--- config.mk ---
export PLATFORM = ihp-sg13g2
export DESIGN_NAME = data_memory_flat
export DESIGN_NICKNAME = d
export VERILOG_FILES = /design/src/rtl/data_memory_pkg.sv /design/src/rtl/data_memory_if.sv /design/src/rtl/data_memory.sv /design/src/flat_wrapper.sv
export SDC_FILE = /design/constraint.sdc
export NUM_CORES = 2
export LEC_CHECK = 0
export BUFFER_PORTS_ARGS = -buffer_cell sg13g2_buf_2
export CORE_UTILIZATION = 25
export CTS_CLUSTER_DIAMETER = 60
export DETAILED_ROUTE_END_ITERATION = 16
export RECOVER_POWER = 25
export SLEW_MARGIN = 30
export SYNTH_ARGS = -nofsm -noshare
export SYNTH_HDL_FRONTEND = slang
export SYNTH_SLANG_ARGS = --single-unit
--- constraint.sdc ---
create_clock -name clk_i -period 1.4 [get_ports clk_i]
set_clock_uncertainty 0.05 [all_clocks]
set_input_delay 0.07 -clock clk_i [delete_from_list [all_inputs] [get_ports clk_i]]
set_output_delay 0.07 -clock clk_i [all_outputs]
set_load 0.01 [all_outputs]
--- src/rtl/data_memory_pkg.sv ---
// data_memory_pkg: shared widths and the byte-address to word-index mapping for the data RAM
// Contents: XLEN, DMEM_DEPTH_LOG2_DEF, word_index()
package data_memory_pkg;
   localparam int XLEN = 32;
   localparam int DMEM_DEPTH_LOG2_DEF = 6;
   // Drops the byte offset and every bit above the array size, so addresses alias by array size
   function automatic logic [XLEN-1:0] word_index(input logic [XLEN-1:0] addr, input int unsigned depth_log2);
      return (addr >> 2) & ((XLEN'(1) << depth_log2) - XLEN'(1));
   endfunction
endpackage

--- src/rtl/data_memory_if.sv ---
// data_memory_if: load/store bus between the datapath (master) and the data RAM (slave)
// Signals: address (byte address), wd (store data), mem_write (store enable), rd (load data),
//          misaligned (only with DMEM_ALIGN_CHECK_EN)
interface data_memory_if #(
   parameter int ADDR_W = 32,
   parameter int DATA_W = data_memory_pkg::XLEN
);
   logic [ADDR_W-1:0] address;
   logic [DATA_W-1:0] wd;
   logic              mem_write;
   logic [DATA_W-1:0] rd;
`ifdef DMEM_ALIGN_CHECK_EN
   logic              misaligned;
   modport master (output address, wd, mem_write, input rd, misaligned);
   modport slave (input address, wd, mem_write, output rd, misaligned);
`else
   modport master (output address, wd, mem_write, input rd);
   modport slave (input address, wd, mem_write, output rd);
`endif
endinterface

--- src/rtl/data_memory.sv ---
// data_memory: word-addressed RAM with combinational read, synchronous write and synchronous clear
// Ports: clk_i   - clock, all updates on rising edge
//        rst_i   - synchronous active-high reset, clears every word, beats a store
//        bus     - data_memory_if slave: address/wd/mem_write in, rd out (misaligned out if enabled)
// Build option: DMEM_ALIGN_CHECK_EN adds bus.misaligned and suppresses misaligned stores
module data_memory
   import data_memory_pkg::*;
#(
   parameter int DATA_W     = XLEN,
   parameter int DEPTH_LOG2 = DMEM_DEPTH_LOG2_DEF
) (
   input  logic          clk_i,
   input  logic          rst_i,
   data_memory_if.slave  bus
);
   localparam int DEPTH = 1 << DEPTH_LOG2;
   logic [DATA_W-1:0]     mem_q [DEPTH];
   logic [DEPTH_LOG2-1:0] idx;
   logic                  we;
   assign idx    = DEPTH_LOG2'(word_index(XLEN'(bus.address), DEPTH_LOG2));
   assign bus.rd = mem_q[idx];
`ifdef DMEM_ALIGN_CHECK_EN
   assign bus.misaligned = bus.mem_write & (bus.address[1:0] != 2'b00);
   assign we = bus.mem_write & ~bus.misaligned;
`else
   assign we = bus.mem_write;
`endif
   always_ff @(posedge clk_i) begin
      if (rst_i) for (int i = 0; i < DEPTH; i++) mem_q[i] <= '0;
      else if (we) mem_q[idx] <= bus.wd;
   end
endmodule

--- src/flat_wrapper.sv ---
// flat-port wrapper written by rule: the top's interface ports become plain ports
module data_memory_flat import data_memory_pkg::*;
#(
   parameter int DATA_W     = XLEN,
   parameter int DEPTH_LOG2 = DMEM_DEPTH_LOG2_DEF
)
  (clk_i, rst_i, bus_address, bus_wd, bus_mem_write, bus_rd);
  data_memory_if #(.DATA_W(DATA_W)) bus_i ();
  input  logic clk_i;
  input  logic rst_i;
  input wire logic [$bits(bus_i.address)-1:0] bus_address;
  input wire logic [$bits(bus_i.wd)-1:0] bus_wd;
  input wire logic [$bits(bus_i.mem_write)-1:0] bus_mem_write;
  output wire logic [$bits(bus_i.rd)-1:0] bus_rd;
  assign bus_i.address = bus_address;
  assign bus_i.wd = bus_wd;
  assign bus_i.mem_write = bus_mem_write;
  assign bus_rd = bus_i.rd;
  data_memory #(.DATA_W(DATA_W), .DEPTH_LOG2(DEPTH_LOG2)) u_core (.clk_i(clk_i), .rst_i(rst_i), .bus(bus_i));
endmodule
# Yosys cells after proc, flatten, opt, wreduce, memory -nomap -nowiden
# Memories as Yosys holds them, arrays and structs flattened.
# Cells that the tools add are included.
[op_classes]
n_mux = 8
n_reduce_logical = 1
[ops]
columns = ["operator", "count"]
rows = [
  ["two-way mux 32 bit", 1],
  ["OR reduction 32 bit", 1],
  ["two-way mux 1 bit", 6],
  ["two-way mux 6 bit", 1],
]
[word_totals]
register_bits = 0
ram_bits = 2048
in_bits = 67
output_inout_bits = 32
elab_cells = 10
n_memories = 1
[mem_list]
columns = ["name", "words", "word_bits", "rd", "rd_clocked_by_memory_dff", "wr", "line", "rtl"]
rows = [
  ["u_core.mem_q", 64, 32, 1, 0, 64, "data_memory.sv:17", "logic [DATA_W-1:0] mem_q [DEPTH];"],
]

# Longest topological paths before layout
[depth]
word_depth = 5
ltp_mapped = 12
ltp_nobuf = 6

# Worst setup path after synthesis
# OpenSTA, ideal clock, no wires.
[synth_path]
path_kind = "input to output"
startpoint = "in bus_address[2]"
endpoint = "out bus_rd[6]"
t_arrival_ns = 1.125
t_required_ns = 1.280
slack_ns = 0.155
cell_stages = 9
n_path_buf = 4
cell_sequence = "buf_16 -> buf_16 -> buf_16 -> buf_16 -> mux4_1 -> mux2_1 -> a221oi_1 -> o21ai_1 -> or4_1"
[synth_between]
elab_chain_len = 1
[synth_rtl]
columns = ["element", "line", "rtl"]
rows = [
  ["from (decl)", "flat_wrapper.sv:11", "input wire logic [$bits(bus_i.address)-1:0] bus_address;"],
  ["memory read (64 x 32 bit)", "n/a", ""],
  ["to (decl)", "flat_wrapper.sv:14", "output wire logic [$bits(bus_i.rd)-1:0] bus_rd;"],
]
# Every way passes these cells.

# Worst setup path in the final report
[layout_path]
startpoint = "in bus_address[4]"
endpoint = "out bus_rd[23]"
# The elaborated chain is that of the path after synthesis.

==> results.toml <==
[status]
status = "complete, but fails checks"
violations = "max-fanout violations, negative setup slack"

[power_and_ir_drop]
ir_drop_mv = 33.6
powerDensity_nw_per_um2 = 606
power.leakage_nw = 35600
finalPower_mw = 154

[clocking]
clkTransAtPathRegs_ps = 20
worst_skew_pair.late_latency_ps = 470
cts_sinks = 2048
cts_buffers = 383
cts_tree = "built"
cts_max_level = 6
clk_path_buf_depth = 4
cts_root_buf = "buf_16"

[timing]
slew_headroom = 0.816
hold_violations = 0
whs_ps = 195
worstMarginPinSlew_ps = 462
final.min_clock_period_ps = 2270
rsz0062_at_grt = "true"
post-route-period-util = 1.62
drv_fanout = 2
fmax_mhz = 440
fin_ws_ps = -871
setup_viol = 2035
slew_viol_final = 0

[yosys]
synthTopCellsByArea = "dfrbpq_1 (50%), o21ai_1 (10%), nand2b_1 (9.5%), nand2_1 (7.8%), buf_8 (5.7%)"
post_synth_xor_area_fraction = 0
synth_top_area_frac = 0.503
synth_cell_types = 38
syn_avg_cell_area_um2 = 17.4
synth-compound-area-share = 0.145
ys_top_cells_by_count = "o21ai_1 (2248), nand2_1 (2131), nand2b_1 (2087)"
synth_most_common_cell = "o21ai_1"
yosys.area_share.simple = 0.191
ys_seq_area_frac = 0.503
yosys.area.top_type = "dfrbpq_1"
synth_mux_area_frac = 0.0608
yosysWarningCount = 1
synthesis.area_um2 = 199000
synth_comb_area_leader = "simple AND/OR/NAND/NOR gates"
synthCells = 11500
synth_seq_cells = 2048
synth_flop_cell = "dfrbpq_1"

[worst_setup_path]
crit_arrival_ps = 2150
worstPathRequired_ps = 1280
endpoint_kind = "output port"
startpoint_type = "input pin"
path_class = "input pin to output port"
crit_fanout = 8

[cells_and_area]
regMostFlops = "u_core.mem_q"
regArea_um2 = 100000
nNetsFinal = 15500
top_regs = "u_core.mem_q x2048"
post-route-util = 0.320
fin_area_um2 = 253000
layout-drive-gt1-share = 0.137
area_growth_pct = 27.1
multi_input_area_um2 = 79300
fillerInstances = 50800
largest_reg_flops = 2048

[placed_design]
place_area_um2 = 233000
gp_congestion = 0.496
place_hpwl_um = 443000
place_ws_ps = -1020
port_buffers = 72

[floorplan]
fp.dieH_um = 928
core_area_um2 = 793000
rows = 235
die-area_um2 = 862000
io_pins = 99
tap-cell-count = 0
start_util = 0.252
die_x_um = 928

[drt]
wl_metal2_um = 273000
avgRoutedWirePerCell_um = 36.3
wl_um = 568000
dr.first_iter.drc_count = 6924
drc = 0
wl_metal4_um = 32600
firstDrtPassIters = 5
final_antenna_net_count = 0
viasPerCell = 6.09
num_vias = 95300
top_layer = "Metal5"
wl_metal3_um = 262000

[global_route]
grt_pass1_wl_um = 793000
grt_pass1_vias = 93200
grt_max_degree = 17
grtUsageTotal = 0.0817
antenna_found_initial = 14
grt_overflow = 0

[flow_run]
cap_violations = 0

[hold_path]
worst_hold_path_type = "input pin to flip-flop"
## critical path: stages
cell and delay, ps:
buf_4 100, buf_8 110, buf_1 80, nor2_1 330
buf_8 220, buf_4 180, buf_8 130, buf_1 100
a22oi_1 70, nand2b_1 110, o21ai_1 60, nand2_1 240
nand4_1 190, buf_2 130
## layout make-up
cell class              instances  area share
inverters                      27    0.000623
tie cells                    2048      0.0586
multi-input cells            8107       0.313
clock inverters               107     0.00304
clock buffers                 443      0.0761
flip-flops and latches       2048       0.396
diodes                          4   0.0000859
repair buffers               2856       0.153
## logic make-up after synthesis
family / count (synthesis)
multiplexers: 502
flip-flops: 2048
AO/OA/AOI/OAI: 2999
AND/OR/NAND/NOR: 4606
other: 1
buffers and inverters: 1305
## cell usage in the layout (no fill, tap or decap), types with 4 or more instances in the layout
master and n:
o21ai_1 2248, nand2_1 2131, nand2b_1 2088, tiehi 2048, dfrbpq_1 2018, buf_1 1315, buf_8 670, buf_16 525
buf_2 498, a22oi_1 388, mux2_1 346, buf_4 254, a221oi_1 176, mux4_1 151, a21oi_1 146, nor2_1 119
inv_1 66, nand3_1 63, nor2_2 54, inv_2 47, dlygate4sd3_1 37, and2_1 30, dfrbpq_2 30, a21o_1 27
nand4_1 25, inv_4 21, nor3_1 19, nor2b_1 15, a21oi_2 14, or4_1 11, and3_1 8, or2_1 6
nand3b_1 6, nand2_2 5, mux2_2 5, antennanp 4, nor4_1 4, or3_1 4
## per-layer routing
layer   vias up  global-route usage
Metal4       74             0.00397
Metal5        -                   0
Metal3     3586               0.139
Metal1    46700                   -
Metal2    45000               0.188
## final timing paths
| path | start | end | depth (start not counted) | slack (ps) |
|---|---|---|---|---|
| setup / recovery | bus_address[4] | bus_rd[23] | 14 | -870 |
| hold / removal | rst_i | u_core.mem_q[16][31] | 4 | 190 |
| setup reg to reg | u_core.mem_q[3][9] | u_core.mem_q[3][9] | 3 | 780 |
| hold reg to reg | u_core.mem_q[51][0] | u_core.mem_q[51][0] | 2 | 250 |
## what timing repair did
action | in CTS | in global routing
gates resized for setup | 69 | 48
setup buffers | 19 | 12
hold endpoints to repair | 1523 | 0
pin swaps | 92 | 53
hold buffers | 37 | 0
endpoints found under the setup margin | 406 | 168
## power by group
group	internal [mW]	total (mW)	switching, mW
Sequential	79.6	79.7	0.0844
Clock	44.5	65.9	21.4
Combinational	3.52	7.96	4.43
## per-stage QoR
stage	TNS, ps	std cells
2_1_floorplan	0	13500
3_3_place_gp	-1090120	15000
3_5_place_dp	-1132780	15000
4_1_cts	-23970	15600
5_1_grt	-341630	15600
6_report	-449520	15600
Note: power is estimated with default switching activity, not from simulation.
